==> src/rtl/tdm_codec_serdes.sv <==
// TDM codec serial engine: BICK/frame clock generation, DAC shift-out, ADC capture, PDN release.
// Optional macro TDM_LOOPBACK_EN adds i_loopback, feeding the internal sdin back into the RX path.
module tdm_codec_serdes #(
    parameter int unsigned W          = 16,
    parameter int unsigned SLOT_W     = 32,
    parameter int unsigned N_CHANNELS = 4,
    parameter int unsigned BICK_DIV   = 1,
    parameter int unsigned DELAY1     = 0,
    parameter int unsigned FS_PULSE   = 0,
    parameter int unsigned PDN_FRAMES = 20000
) (
    input  logic                    i_clk,
    input  logic                    i_rst_n,
`ifdef TDM_LOOPBACK_EN
    input  logic                    i_loopback,
`endif
    input  logic                    i_sdout,
    input  logic [N_CHANNELS*W-1:0] i_sample_in,
    output logic                    o_bick,
    output logic                    o_lrck,
    output logic                    o_sdin,
    output logic                    o_pdn,
    output logic                    o_frame_strobe,
    output logic [N_CHANNELS*W-1:0] o_sample_out
);
    localparam int unsigned DIV_W   = (BICK_DIV > 1) ? $clog2(BICK_DIV) : 1;
    localparam int unsigned BIT_W   = $clog2(SLOT_W);
    localparam int unsigned SLOT_IW = (N_CHANNELS > 1) ? $clog2(N_CHANNELS) : 1;
    localparam int unsigned IDX_W   = $clog2(W);
    localparam int unsigned PDN_W   = (PDN_FRAMES > 0) ? $clog2(PDN_FRAMES + 1) : 1;

    logic [DIV_W-1:0]             r_div;
    logic                         r_bick;
    logic                         r_lrck;
    logic                         r_sdin;
    logic                         r_strobe;
    logic                         r_pdn;
    logic [BIT_W-1:0]             r_bit_cnt;
    logic [SLOT_IW-1:0]           r_slot;
    logic [1:0]                   r_sync;
    logic [N_CHANNELS-1:0][W-1:0] r_tx;
    logic [N_CHANNELS-1:0][W-1:0] r_rx;
    logic [N_CHANNELS-1:0][W-1:0] r_sample_out;
    logic [PDN_W-1:0]             r_pdn_cnt;

    logic                         w_tick;
    logic                         w_rise;
    logic                         w_fall;
    logic                         w_bit_wrap;
    logic                         w_slot_wrap;
    logic                         w_frame;
    logic [BIT_W-1:0]             w_bit_nxt;
    logic [SLOT_IW-1:0]           w_slot_nxt;
    logic [N_CHANNELS-1:0][W-1:0] w_tx_src;
    logic [31:0]                  w_tx_pos;
    logic [31:0]                  w_rx_pos;
    logic                         w_tx_bit;
    logic                         w_lrck_nxt;
    logic                         w_rx_bit;
    logic                         w_rx_valid;
    logic [IDX_W-1:0]             w_rx_idx;

    always_comb begin
        w_tick      = (r_div == DIV_W'(BICK_DIV - 1));
        w_rise      = w_tick & ~r_bick;
        w_fall      = w_tick & r_bick;
        w_bit_wrap  = (r_bit_cnt == BIT_W'(SLOT_W - 1));
        w_slot_wrap = (r_slot == SLOT_IW'(N_CHANNELS - 1));
        w_frame     = w_fall & w_bit_wrap & w_slot_wrap;
        w_bit_nxt   = w_bit_wrap ? '0 : r_bit_cnt + 1'b1;
        w_slot_nxt  = r_slot;
        if (w_bit_wrap) begin
            w_slot_nxt = w_slot_wrap ? '0 : r_slot + 1'b1;
        end

        // The first bit of a frame must come from the word being latched in the same cycle.
        w_tx_src = w_frame ? i_sample_in : r_tx;
        w_tx_pos = 32'(w_bit_nxt) - DELAY1;
        w_tx_bit = 1'b0;
        if (w_tx_pos < W) begin
            w_tx_bit = w_tx_src[w_slot_nxt][IDX_W'(W - 1 - w_tx_pos)];
        end

        if (FS_PULSE != 0) begin
            w_lrck_nxt = (w_slot_nxt == '0) && (w_bit_nxt == '0);
        end else begin
            w_lrck_nxt = 32'(w_slot_nxt) < (N_CHANNELS / 2);
        end

`ifdef TDM_LOOPBACK_EN
        w_rx_bit = i_loopback ? r_sdin : r_sync[1];
`else
        w_rx_bit = r_sync[1];
`endif
        // Unsigned wrap makes positions before DELAY1 fall out of range.
        w_rx_pos   = 32'(r_bit_cnt) - DELAY1;
        w_rx_valid = (w_rx_pos < W);
        w_rx_idx   = IDX_W'(W - 1 - w_rx_pos);
    end

    always_ff @(posedge i_clk or negedge i_rst_n) begin
        if (!i_rst_n) begin
            r_div        <= '0;
            r_bick       <= 1'b0;
            r_lrck       <= 1'b0;
            r_sdin       <= 1'b0;
            r_strobe     <= 1'b0;
            r_pdn        <= 1'b0;
            r_bit_cnt    <= BIT_W'(SLOT_W - 1);
            r_slot       <= SLOT_IW'(N_CHANNELS - 1);
            r_sync       <= '0;
            r_tx         <= '0;
            r_rx         <= '0;
            r_sample_out <= '0;
            r_pdn_cnt    <= PDN_W'(PDN_FRAMES);
        end else begin
            r_sync   <= {r_sync[0], i_sdout};
            r_div    <= w_tick ? '0 : r_div + 1'b1;
            r_strobe <= w_frame;
            r_pdn    <= (r_pdn_cnt == '0);
            if (w_tick) begin
                r_bick <= ~r_bick;
            end
            if (w_rise && w_rx_valid) begin
                r_rx[r_slot][w_rx_idx] <= w_rx_bit;
            end
            if (w_fall) begin
                r_bit_cnt <= w_bit_nxt;
                r_slot    <= w_slot_nxt;
                r_sdin    <= w_tx_bit;
                r_lrck    <= w_lrck_nxt;
            end
            if (w_frame) begin
                r_tx         <= i_sample_in;
                r_sample_out <= r_rx;
                r_rx         <= '0;
                if (r_pdn_cnt != '0) begin
                    r_pdn_cnt <= r_pdn_cnt - 1'b1;
                end
            end
        end
    end

    assign o_bick         = r_bick;
    assign o_lrck         = r_lrck;
    assign o_sdin         = r_sdin;
    assign o_pdn          = r_pdn;
    assign o_frame_strobe = r_strobe;
    assign o_sample_out   = r_sample_out;

endmodule
==> config.mk <==
export PLATFORM = ihp-sg13g2
export DESIGN_NAME = tdm_codec_serdes
export DESIGN_NICKNAME = d
export VERILOG_FILES = /design/src/rtl/tdm_codec_serdes.sv
export SDC_FILE = /design/constraint.sdc
export NUM_CORES = 1
export LEC_CHECK = 0
export CORE_UTILIZATION = 56
export CTS_CLUSTER_DIAMETER = 50
export DETAILED_ROUTE_END_ITERATION = 8
export DONT_BUFFER_PORTS = 1
export PLACE_DENSITY = 0.75
export SLEW_MARGIN = 10
export SYNTH_ARGS = -nofsm -noshare
export SYNTH_HDL_FRONTEND = slang
export SYNTH_SLANG_ARGS = --single-unit
==> constraint.sdc <==
create_clock -name i_clk -period 1.9 [get_ports i_clk]
set_input_delay 0 -clock i_clk [delete_from_list [all_inputs] [get_ports i_clk]]
set_output_delay 0 -clock i_clk [all_outputs]
set_load 0.005 [all_outputs]
==> ihp-sg13g2_excerpts/config.mk <==
# From ihp-sg13g2/config.mk (excerpt)
# The design's config.mk overrides what is set with ?=.
export DONT_USE_CELLS += \
sg13g2_lgcp_1 \
sg13g2_sighold \
sg13g2_slgcp_1 \
sg13g2_dfrbp_2
export MIN_ROUTING_LAYER    ?= Metal2
export MAX_ROUTING_LAYER    ?= Metal5
==> ihp-sg13g2_excerpts/tech.lef <==
# From ihp-sg13g2/lef/sg13g2_tech.lef (excerpt)
LAYER Metal1
  TYPE ROUTING ;
  DIRECTION HORIZONTAL ;
  PITCH 0.42 ;
  WIDTH 0.16 ;
END Metal1
LAYER Metal2
  TYPE ROUTING ;
  DIRECTION VERTICAL ;
  PITCH 0.48 ;
  WIDTH 0.20 ;
END Metal2
LAYER Metal3
  TYPE ROUTING ;
  DIRECTION HORIZONTAL ;
  PITCH 0.42 ;
  WIDTH 0.20 ;
END Metal3
LAYER Metal4
  TYPE ROUTING ;
  DIRECTION VERTICAL ;
  PITCH 0.48 ;
  WIDTH 0.20 ;
END Metal4
LAYER Metal5
  TYPE ROUTING ;
  DIRECTION HORIZONTAL ;
  PITCH 0.42 ;
  WIDTH 0.20 ;
END Metal5
# From ihp-sg13g2/lef/sg13g2_stdcell.lef (excerpt)
SITE CoreSite
  CLASS CORE ;
  SIZE 0.48 BY 3.78 ;
END CoreSite
==> ihp-sg13g2_excerpts/setRC.tcl <==
# From ihp-sg13g2/setRC.tcl (excerpt)
# Resistance in kohm and capacitance in pF, per um of wire. Final timing uses extracted values instead.
set_layer_rc -layer Metal2 -resistance 2.53519E-03 -capacitance 1.69121E-04
set_layer_rc -layer Metal3 -resistance 1.54329E-03 -capacitance 1.82832E-04
set_layer_rc -layer Metal4 -resistance 6.31424E-04 -capacitance 1.66454E-04
set_layer_rc -layer Metal5 -resistance 6.84051E-04 -capacitance 8.57431E-05
set_wire_rc -signal -resistance 2.07259E-03 -capacitance 1.73072E-04
set_wire_rc -clock -resistance 2.48603E-03 -capacitance 1.44812E-04
==> ihp-sg13g2_excerpts/cells.lib <==
/* Excerpt of the cell library that the flow read, with its values unchanged. It holds, for a
   selection of cell families, the type with the most instances after synthesis of run 1. It also
   covers part of the worst setup path after synthesis of run 1. Delay tables are given for some
   arcs of that path, cut to the rows and columns near its slews and loads. Where several tables fit
   an arc's edges, the slowest sets its delay; tables that set no delay on this path are left out.
   The other tables are samples, cut to their first index points. Other cells, attributes and tables
   are omitted. */
/* ihp-sg13g2/lib/sg13g2_stdcell_typ_1p20V_25C.lib */
library (sg13g2_stdcell_typ_1p20V_25C) {
  delay_model : table_lookup;
  capacitive_load_unit (1,pf);
  leakage_power_unit : "1pW";
  time_unit : "1ns";
  voltage_unit : "1V";
  input_threshold_pct_fall : 50;
  input_threshold_pct_rise : 50;
  nom_temperature : 25;
  nom_voltage : 1.2;
  output_threshold_pct_fall : 50;
  output_threshold_pct_rise : 50;
  slew_lower_threshold_pct_fall : 20;
  slew_lower_threshold_pct_rise : 20;
  slew_upper_threshold_pct_fall : 80;
  slew_upper_threshold_pct_rise : 80;
  operating_conditions (sg13g2_stdcell_typ_1p20V_25C) {
    process : 1;
    temperature : 25;
    voltage : 1.2;
  }
  lu_table_template (TIMING_DELAY_7x7ds1) {
    variable_1 : input_net_transition;
    variable_2 : total_output_net_capacitance;
  }
  power_lut_template (passive_POWER_7x1ds1) {
    variable_1 : input_transition_time;
  }
  cell (sg13g2_buf_4) {
    area : 14.5152;
    pin (X) {
      direction : "output";
      function : "A";
      max_capacitance : 1.2;
      timing () {
        related_pin : "A";
        timing_sense : positive_unate;
        timing_type : combinational;
        cell_fall (TIMING_DELAY_7x7ds1) {
          index_1 ("0.0186, 0.0966");
          index_2 ("0.001, 0.0936, 0.156");
          values ( \
            "0.0624446, 0.126646, 0.162059", \
            "0.0998451, 0.165055, 0.200625" \
          );
        }
      }
    }
    pin (A) {
      direction : "input";
      capacitance : 0.00370215;
    }
  }
  cell (sg13g2_dfrbpq_1) {
    area : 48.9888;
    cell_leakage_power : 510.516;
    pin (Q) {
      direction : "output";
      function : "IQ";
      max_capacitance : 0.3;
      timing () {
        related_pin : "CLK";
        timing_sense : non_unate;
        timing_type : rising_edge;
        cell_fall (TIMING_DELAY_7x7ds1) {
          index_1 ("0.0186, 0.0966, 0.174");
          index_2 ("0.001, 0.0234, 0.039");
          values ( \
            "0.154285, 0.209118, 0.243731", \
            "0.191894, 0.246853, 0.281603", \
            "0.217177, 0.272107, 0.306819" \
          );
        }
      }
    }
    pin (CLK) {
      direction : "input";
      capacitance : 0.00276968;
      internal_power () {
        rise_power (passive_POWER_7x1ds1) {
          index_1 ("0.0186, 0.0966");
          values ( \
            "0.0110468, 0.0106605" \
          );
        }
      }
    }
    pin (D) {
      direction : "input";
      capacitance : 0.00141962;
    }
    pin (RESET_B) {
      direction : "input";
      capacitance : 0.00508666;
    }
    ff (IQ,IQN) {
      clear : "RESET_B'";
      clocked_on : "CLK";
      next_state : "D";
    }
  }
  cell (sg13g2_mux2_1) {
    area : 18.144;
    cell_leakage_power : 246.339;
    pin (X) {
      direction : "output";
      function : "(!S*A0)+(S*A1)";
      max_capacitance : 0.3;
    }
    pin (A0) {
      direction : "input";
      capacitance : 0.00278055;
    }
    pin (A1) {
      direction : "input";
      capacitance : 0.00288461;
    }
    pin (S) {
      direction : "input";
      capacitance : 0.00505031;
    }
  }
  cell (sg13g2_mux4_1) {
    area : 38.1024;
    pin (X) {
      direction : "output";
      function : "(A0*(!S0*!S1))+(A1*(S0*!S1))+(A2*(!S0*S1))+(A3*(S0*S1))";
      max_capacitance : 0.3;
      timing () {
        related_pin : "S0";
        timing_sense : negative_unate;
        timing_type : combinational;
        when : "(A2 * !A3 * S1)";
        cell_rise (TIMING_DELAY_7x7ds1) {
          index_1 ("0.0186, 0.0966");
          index_2 ("0.001, 0.0234");
          values ( \
            "0.175779, 0.256402", \
            "0.21308, 0.294029" \
          );
        }
      }
    }
    pin (A0) {
      direction : "input";
      capacitance : 0.0027824;
    }
    pin (A1) {
      direction : "input";
      capacitance : 0.00275974;
    }
    pin (A2) {
      direction : "input";
      capacitance : 0.00278105;
    }
    pin (A3) {
      direction : "input";
      capacitance : 0.00284281;
    }
    pin (S0) {
      direction : "input";
      capacitance : 0.00824878;
    }
    pin (S1) {
      direction : "input";
      capacitance : 0.00501805;
    }
  }
  cell (sg13g2_nand2_1) {
    area : 7.2576;
    pin (Y) {
      direction : "output";
      function : "!(A*B)";
      max_capacitance : 0.3;
      timing () {
        related_pin : "B";
        timing_sense : negative_unate;
        timing_type : combinational;
        cell_fall (TIMING_DELAY_7x7ds1) {
          index_1 ("0.0966, 0.174");
          index_2 ("0.001, 0.0234");
          values ( \
            "0.0596944, 0.16506", \
            "0.0739712, 0.196359" \
          );
        }
      }
    }
    pin (A) {
      direction : "input";
      capacitance : 0.00288593;
    }
    pin (B) {
      direction : "input";
      capacitance : 0.00297812;
    }
  }
  cell (sg13g2_nor3_1) {
    area : 9.072;
    pin (Y) {
      direction : "output";
      function : "!(A+B+C)";
      max_capacitance : 0.3;
      timing () {
        related_pin : "C";
        timing_sense : negative_unate;
        timing_type : combinational;
        cell_fall (TIMING_DELAY_7x7ds1) {
          index_1 ("0.0186, 0.0966");
          index_2 ("0.001, 0.0234, 0.039");
          values ( \
            "0.0238641, 0.073307, 0.106512", \
            "0.0474234, 0.119443, 0.155677" \
          );
        }
      }
    }
    pin (A) {
      direction : "input";
      capacitance : 0.00301098;
    }
    pin (B) {
      direction : "input";
      capacitance : 0.00302226;
    }
    pin (C) {
      direction : "input";
      capacitance : 0.00289876;
    }
  }
  cell (sg13g2_o21ai_1) {
    area : 9.072;
    cell_leakage_power : 126.64;
    pin (Y) {
      direction : "output";
      function : "!((A1+A2)*B1)";
      max_capacitance : 0.3;
      timing () {
        related_pin : "A2";
        timing_sense : negative_unate;
        timing_type : combinational;
        cell_rise (TIMING_DELAY_7x7ds1) {
          index_1 ("0.0186, 0.0966, 0.174");
          index_2 ("0.001, 0.0234");
          values ( \
            "0.0584838, 0.216364", \
            "0.0878974, 0.251992", \
            "0.108542, 0.286795" \
          );
        }
      }
    }
    pin (A1) {
      direction : "input";
      capacitance : 0.00337155;
    }
    pin (A2) {
      direction : "input";
      capacitance : 0.0033406;
    }
    pin (B1) {
      direction : "input";
      capacitance : 0.00320963;
    }
  }
  cell (sg13g2_or4_1) {
    area : 14.5152;
    pin (X) {
      direction : "output";
      function : "(A+B+C+D)";
      max_capacitance : 0.3;
      timing () {
        related_pin : "A";
        timing_sense : positive_unate;
        timing_type : combinational;
        cell_fall (TIMING_DELAY_7x7ds1) {
          index_1 ("0.0186, 0.0966");
          index_2 ("0.001, 0.0234, 0.039");
          values ( \
            "0.186325, 0.273292, 0.314355", \
            "0.21251, 0.299456, 0.341238" \
          );
        }
      }
    }
    pin (A) {
      direction : "input";
      capacitance : 0.00258785;
    }
    pin (B) {
      direction : "input";
      capacitance : 0.00249715;
    }
    pin (C) {
      direction : "input";
      capacitance : 0.00246439;
    }
    pin (D) {
      direction : "input";
      capacitance : 0.00238229;
    }
  }
}
-- The excerpt's cells in the synthesized netlist of run 1
- cells by type (library cell ; number ; area (µm²)):
    dfrbpq_1 ; 221 ; 10826.5
    mux2_1 ; 137 ; 2485.7
    o21ai_1 ; 111 ; 1007.0
    nand2_1 ; 108 ; 783.8
    nor3_1 ; 14 ; 127.0
    buf_4 ; 6 ; 87.1
    or4_1 ; 4 ; 58.1
    mux4_1 ; 2 ; 76.2
    other types (28) ; 316 ; 3026.3
    total ; 919 ; 18477.7

-- Cell delays on the worst setup path before layout of run 1
Ideal clock, no wire load.
- path kind: register -> register
- clock arrival at the launching flip-flop: 0.0000 ns
- arcs (library cell ; pins ; transitions ; input transition (ns) ; output load (pF) ; arc delay (ns) ; output arrival (ns)):
    dfrbpq_1 ; CLK to Q ; rise to fall ; 0.0000 ; 0.0084 ; 0.1635 ; 0.1635
    buf_8 ; A to X ; fall to fall ; 0.0358 ; 0.0186 ; 0.0775 ; 0.2409
    or4_1 ; A to X ; fall to fall ; 0.0232 ; 0.0036 ; 0.1978 ; 0.4387
    buf_4 ; A to X ; fall to fall ; 0.0438 ; 0.0230 ; 0.0898 ; 0.5285
    o21ai_1 ; A2 to Y ; fall to rise ; 0.0331 ; 0.0097 ; 0.1256 ; 0.6541
    nand2_1 ; B to Y ; rise to fall ; 0.1326 ; 0.0036 ; 0.0792 ; 0.7333
    buf_4 ; A to X ; fall to fall ; 0.0459 ; 0.0386 ; 0.1018 ; 0.8351
    mux4_1 ; S0 to X ; fall to rise ; 0.0444 ; 0.0030 ; 0.1953 ; 1.0303
    nor3_1 ; C to Y ; rise to fall ; 0.0353 ; 0.0026 ; 0.0327 ; 1.0630
    or4_1 ; A to X ; fall to fall ; 0.0446 ; 0.0030 ; 0.2028 ; 1.2659
    nor4_1 ; B to Y ; fall to rise ; 0.0422 ; 0.0026 ; 0.1372 ; 1.4031
    or3_1 ; B to X ; rise to rise ; 0.1104 ; 0.0014 ; 0.1067 ; 1.5098
- arrival: 1.5098 ns
- required time: 1.7841 ns
- setup slack: 0.2743 ns

==> reports/metrics.yaml, run 1 <==
dp_hpwl_um: 25090
setup_tns_ns: 0
drt-total-wl_um: 35770
r2r_cells: 8
clock_latency_ns: 0.29
setup_viol: 0
crit_chain: "or4_1 -> buf_1 -> nor4_2 -> buf_4 -> nand2b_2 -> nor3_2 -> nor2b_1 -> xor2_1"
start_util_pct: 57.48
die-area_um2: 46940
crit_fanout: 6
fp.dieH_um: 216.7
rsz0062_at_grt: "false"
fillers: 1381
power-per-cell-area_nw_per_um2: 512.6
gr-total-overflow: 0
hold_violations: 84
dr_wl_metal4_um: 1447
ant_nets: 0
p_leak_uw: 0.8362
grt_pass1_vias: 7472
ys_seq_area_share_pct: 58.59
worstMarginPinSlew_ns: 0.5218
synth_nets: 986
clkPwrFrac_pct: 41.3
synth_area_um2: 18480
syn_inst: 919
route.metal3.wl_um: 15770
period_needed_ns: 1.768
worstSetupPathType: "register to register"
max_stage_delay_ns: 0.29
ys_seq_elements: 221
ctsHtreeMaxLevel: 3
drv_fanout: 2
pin_count: 136
hold_ws_ns: -0.1326
max-cap-violations: 0
wire_per_inst_um: 33.24
placementRows: 47
fin_skew_ns: 0.01246
max_freq_ghz: 0.5656
route.layer.metal2.wl_um: 18470
multi_input_area_um2: 6884
p_sw_uw: 1527
syn_area_per_cell_um2: 20.11
globalplace.congestion: 0.5444
dr_total_vias: 7224
worst-path-stages: 8
r2r_setup_slack_ns: 0.13
violations: "hold timing, fanout limit"
outcome: "finished, violations left"
clkSinkCount: 221
core-area_um2: 32150
slew_viol_final: 0
ir_worst_vdd_mv: 8.078
grt_first_pass_wirelength_um: 54730
fin_nets: 1132
path_delay_family: "simple AND/OR/NAND/NOR gates"
drtIter0Drc: 427
max_slew_margin_pct: 79.19
area_growth_pct: 17.16
power_switching_share_pct: 13.76
drive_above_1_share_pct: 6.784
worstSetupStartpointType: "register"
grt_max_degree: 219
die_w_um: 216.7
num_antenna_cells: 0
route.top_layer_used: "Metal5"
critPathBufInv: 2
root_buffer: "buf_8"
clk_pin_slew_ns: 0.02
cp-end-kind: "register"
dr.pass1.iters: 4
io_buffers: 0
seqPwrFrac_pct: 57.0
synthFlopType: "dfrbpq_1"
vias_per_cell: 6.714
numCtsBuffers: 41
antenna_found_initial: 0
worstPathArrival_ns: 1.93
combPwrFrac_pct: 1.7
drc: 0
well_tap_count: 0
track_usage_pct: 9.984
hold_path_class: "input pin to async pin"
final-seq-area_um2: 10830
crit_slowest_cell: "or4_1"
pre_cts_slack_ns: 0.1062
setup_slack_ns: 0.1320
intPower_uw: 9569
synth_cell_types: 36
finalCritPeriodShare_pct: 93.05
worstPathRequired_ns: 2.06
yosysWarnings: 1
cts.path.max_buffers: 3
cts_tree: "done"
## worst register-to-register path: cells and delay by family (launching register included)
kind,cells,stage delay (ns)
AND/OR/NAND/NOR,5,0.94
buffers and inverters,2,0.41
flip-flops,1,0.20
XOR/XNOR,1,0.10
## what timing repair did
item | in CTS | in global routing
endpoints found under the hold margin | 69 | 18
setup buffers | 0 | 2
endpoints found under the setup margin | 0 | 30
hold buffers | 66 | 4
gates resized for setup | 0 | 5
## cell families (layout without fill, tap and decap cells)
logic type | count (synthesis) | in the layout | share of synthesized area, %
AOI/OAI and AO/OA | 157 | 157 | 8.012
xor gates and xnor gates | 16 | 16 | 1.257
buffers and inverters | 84 | 241 | 4.154
DFF | 221 | 221 | 58.59
muxes | 139 | 139 | 13.86
and+or+nand+nor | 302 | 302 | 14.12
## stage by stage
stage | util (%) | total power (µW) | cells | cell area (µm²)
floorplan | - | 6432 | 919 | 18480
global placement | 57.76 | 6452 | 950 | 18570
detailed placement | 57.76 | 6456 | 950 | 18570
CTS | 67.06 | 11100 | 1070 | 21560
global route | 67.34 | 11310 | 1076 | 21650
finish | 67.34 | 11100 | 1076 | 21650
## power by group through the flow
stage	logic, µW	registers (µW)	clock network [µW]
final	187	6330	4580
after global routing	200	6340	4770
after CTS	168	6330	4610
after detailed placement	81.6	6370	0
after global placement	78.7	6370	0
after floorplan	69.4	6360	0
## metal layers
metal | global-route usage [%] | vias up
Metal5 | 0 | -
Metal4 | 0.1117 | 5
Metal3 | 15.59 | 213
Metal2 | 25.28 | 3320
Metal1 | - | 3686
## final timing paths
kind | to | from
setup / recovery | r_pdn_cnt[8] | r_bit_cnt[0]
hold / removal | r_sync[1] | i_rst_n
setup reg to reg | r_pdn_cnt[8] | r_bit_cnt[0]
hold reg to reg | r_sync[1] | r_sync[0]
max in group asynchronous | r_tx[47] | i_rst_n
min in group i_clk | r_sync[0] | i_sdout
## state kept, by name (all words and copies together), names as in the netlist, 2 cells and up
register,count
o_sample_out,64
r_bit_cnt,5
r_sync,2
r_rx,64
r_tx,64
r_slot,2
r_pdn_cnt,15
## layout by cell type, fill, tap and decap left out, drive strengths merged
cell type      n
a21oi         31
mux2         137
dfrbpq       221
dlygate4sd3   70
and4           1
nand3b         1
and2          11
a21o           8
buf          150
or2            5
nand3         38
nand2b        27
xnor2         11
o21ai        111
or4            4
nand4         16
and3           3
xor2           5
or3            2
nand2        110
nor2b          7
nor4          10
inv           21
nor2          50
mux4           2
a221oi         4
nor3          17
a22oi          3
## cells in the mapped netlist, types with 5 or more instances
| library cell | instances | area (µm²) |
|---|---|---|
| dfrbpq_1 | 221 | 10830 |
| a21o_1 | 8 | 101.6 |
| nor4_1 | 8 | 87.09 |
| nand2_1 | 108 | 783.8 |
| buf_1 | 39 | 283.0 |
| buf_4 | 6 | 87.09 |
| o21ai_1 | 111 | 1007 |
| mux2_1 | 137 | 2486 |
| xor2_1 | 5 | 72.58 |
| nor3_1 | 14 | 127.0 |
| and2_1 | 11 | 99.79 |
| xnor2_1 | 11 | 159.7 |
| nand4_1 | 16 | 174.2 |
| a21oi_1 | 31 | 281.2 |
| nand3_1 | 38 | 344.7 |
| or2_1 | 5 | 45.36 |
| nand2b_1 | 26 | 235.9 |
| buf_2 | 20 | 181.4 |
| inv_1 | 14 | 76.20 |
| nor2_1 | 48 | 348.4 |
| nor2b_1 | 7 | 63.50 |
## cell type report
type / count / area share [%]
clock buffer: 47 / 8.641
inverter: 14 / 0.3520
sequential: 221 / 50.01
multi-input combinational: 614 / 31.80
timing repair buffer: 173 / 9.001
clock inverter: 7 / 0.2011
Note: power is estimated with default switching activity, not from simulation.
==> inputs of run 2 (changes only) <==
Settings changed: HOLD_SLACK_MARGIN set to 0.15.
==> run 2 against run 1 <==
  * The flow still finishes with violations (hold timing, fanout limit)
  * Sequential cell count unchanged
  * Maximum frequency down 1.3%
  * Via count decreased by 0.21%
  * Total power increased by 0.18%
  * Combinational power up 12%
  * Register-to-register slack worse by 0.02 ns
  * Non-clock buffer count increased by 1
  * Die area unchanged
  * Final area rose by 0.61%
  * Clock power is essentially flat
  * Critical path depth unchanged
  * Critical endpoint unchanged
  * Core utilization up 0.41 points
==> reports/metrics.yaml, run 2 (synthesized netlist as in run 1, its figures left out) <==
outcome: "finished, violations left"
violations: "hold timing, fanout limit"
final-seq-area_um2: 10830
hold_ws_ns: -0.1489
worstPathRequired_ns: 2.06
r2r_end: "r_pdn_cnt[8]"
ctsHtreeMaxLevel: 3
fin_skew_ns: 0.01103
finalCritPeriodShare_pct: 94.32
r2r_setup_slack_ns: 0.11
gr-total-overflow: 0
route.metal3.wl_um: 15570
fp.dieH_um: 216.7
ant_nets: 0
worstMarginPinSlew_ns: 0.3927
crit_fanout: 6
fin_nets: 1133
dr.pass1.iters: 4
final_cell_mix: "221 x dfrbpq_1, 137 x mux2_1, 111 x o21ai_1"
drc: 0
worstSetupPathType: "register to register"
drt-total-wl_um: 35790
max-cap-violations: 0
well_tap_count: 0
cp-end-kind: "register"
dr_wl_metal4_um: 1375
dp_hpwl_um: 25090
worstPathArrival_ns: 1.96
crit_chain: "or4_1 -> buf_1 -> nor4_2 -> buf_4 -> nand2b_2 -> nor3_2 -> nor2b_1 -> xor2_1"
r2r_cells: 8
max_stage_delay_ns: 0.29
multi_input_area_um2: 6884
slew_viol_final: 0
drv_fanout: 2
path_delay_family: "simple AND/OR/NAND/NOR gates"
num_antenna_cells: 0
ir_worst_vdd_mv: 8.073
clock_latency_ns: 0.29
root_buffer: "buf_8"
grt_max_degree: 222
r2r_start: "r_bit_cnt[0]"
max_freq_ghz: 0.5580
die-area_um2: 46940
hold_path_class: "input pin to async pin"
wire_per_inst_um: 33.23
clkSinkCount: 221
route.layer.metal2.wl_um: 18760
worstSetupStartpointType: "register"
clk_pin_slew_ns: 0.02
setup_viol: 0
track_usage_pct: 9.962
rsz0062_at_grt: "false"
antenna_found_initial: 0
drive_above_1_share_pct: 7.149
numCtsBuffers: 41
p_leak_uw: 0.8318
cts.path.max_buffers: 3
period_needed_ns: 1.792
critPathBufInv: 2
cts_tree: "done"
area_growth_pct: 17.88
final_common_cell: "dfrbpq_1"
globalplace.congestion: 0.5444
io_buffers: 0
core-area_um2: 32150
drtIter0Drc: 421
pin_count: 136
grt_first_pass_wirelength_um: 54580
die_w_um: 216.7
placementRows: 47
grt_pass1_vias: 7446
worst-path-stages: 8
max_slew_margin_pct: 84.34
setup_tns_ns: 0
critPathCapture: "r_pdn_cnt[8]"
vias_per_cell: 6.694
power-per-cell-area_nw_per_um2: 510.4
crit_slowest_cell: "or4_1"
cp-startpoint: "r_bit_cnt[0]"
start_util_pct: 57.48
hold_violations: 109
fillers: 1373
dr_total_vias: 7209
==> run 2: final cells by class <==
cell class,count,share of cell area [%]
clock buffers,47,8.588
clock inverters,7,0.1999
repair buffers,174,9.554
inverters,14,0.3499
flip-flops and latches,221,49.70
multi-input cells,614,31.60
==> run 2: what timing repair did <==
item	CTS	global route
hold buffers	66	5
resized for setup	0	5
endpoints found under the hold margin	156	35
setup buffers	0	2
endpoints found under the setup margin	0	30
==> run 2: metrics by stage <==
step                instances  total power [µW]  instance area [µm²]  setup slack [ns]  utilization [%]
floorplan                 919              6432                18480            0.2743                -
global placement          950              6452                18570            0.1549            57.76
detailed placement        950              6456                18570            0.1062            57.76
CTS                      1070             11100                21560           0.08270            67.06
global route             1077             11330                21780          0.007539            67.75
finish                   1077             11120                21780            0.1079            67.75
==> run 2: power by group <==
group          internal (µW)  total (µW)  switching (µW)
Clock                   3140        4580            1430
Sequential              6300        6330            34.2
Combinational            141         210            68.5
==> run 2: per-layer routing <==
layer   vias to the layer above  share of wire [%]  global-route usage [%]
Metal1                     3690                  -                       -
Metal2                     3312                 52                   25.28
Metal3                      202                 44                   15.53
Metal4                        5                3.8                 0.09307
Metal5                        -               0.23                       0
==> run 2: worst min path at each step <==
stage,endpoint,slack (ns),depth (start not counted)
6_report,o_sample_out[34],-0.15,0
5_1_grt,r_sync[1],-0.06,0
4_1_cts,r_tx[11],-0.07,0
3_5_place_dp,r_sync[0],0.03,0
3_3_place_gp,r_sync[0],0.03,0
2_1_floorplan,r_sync[0],0.03,0
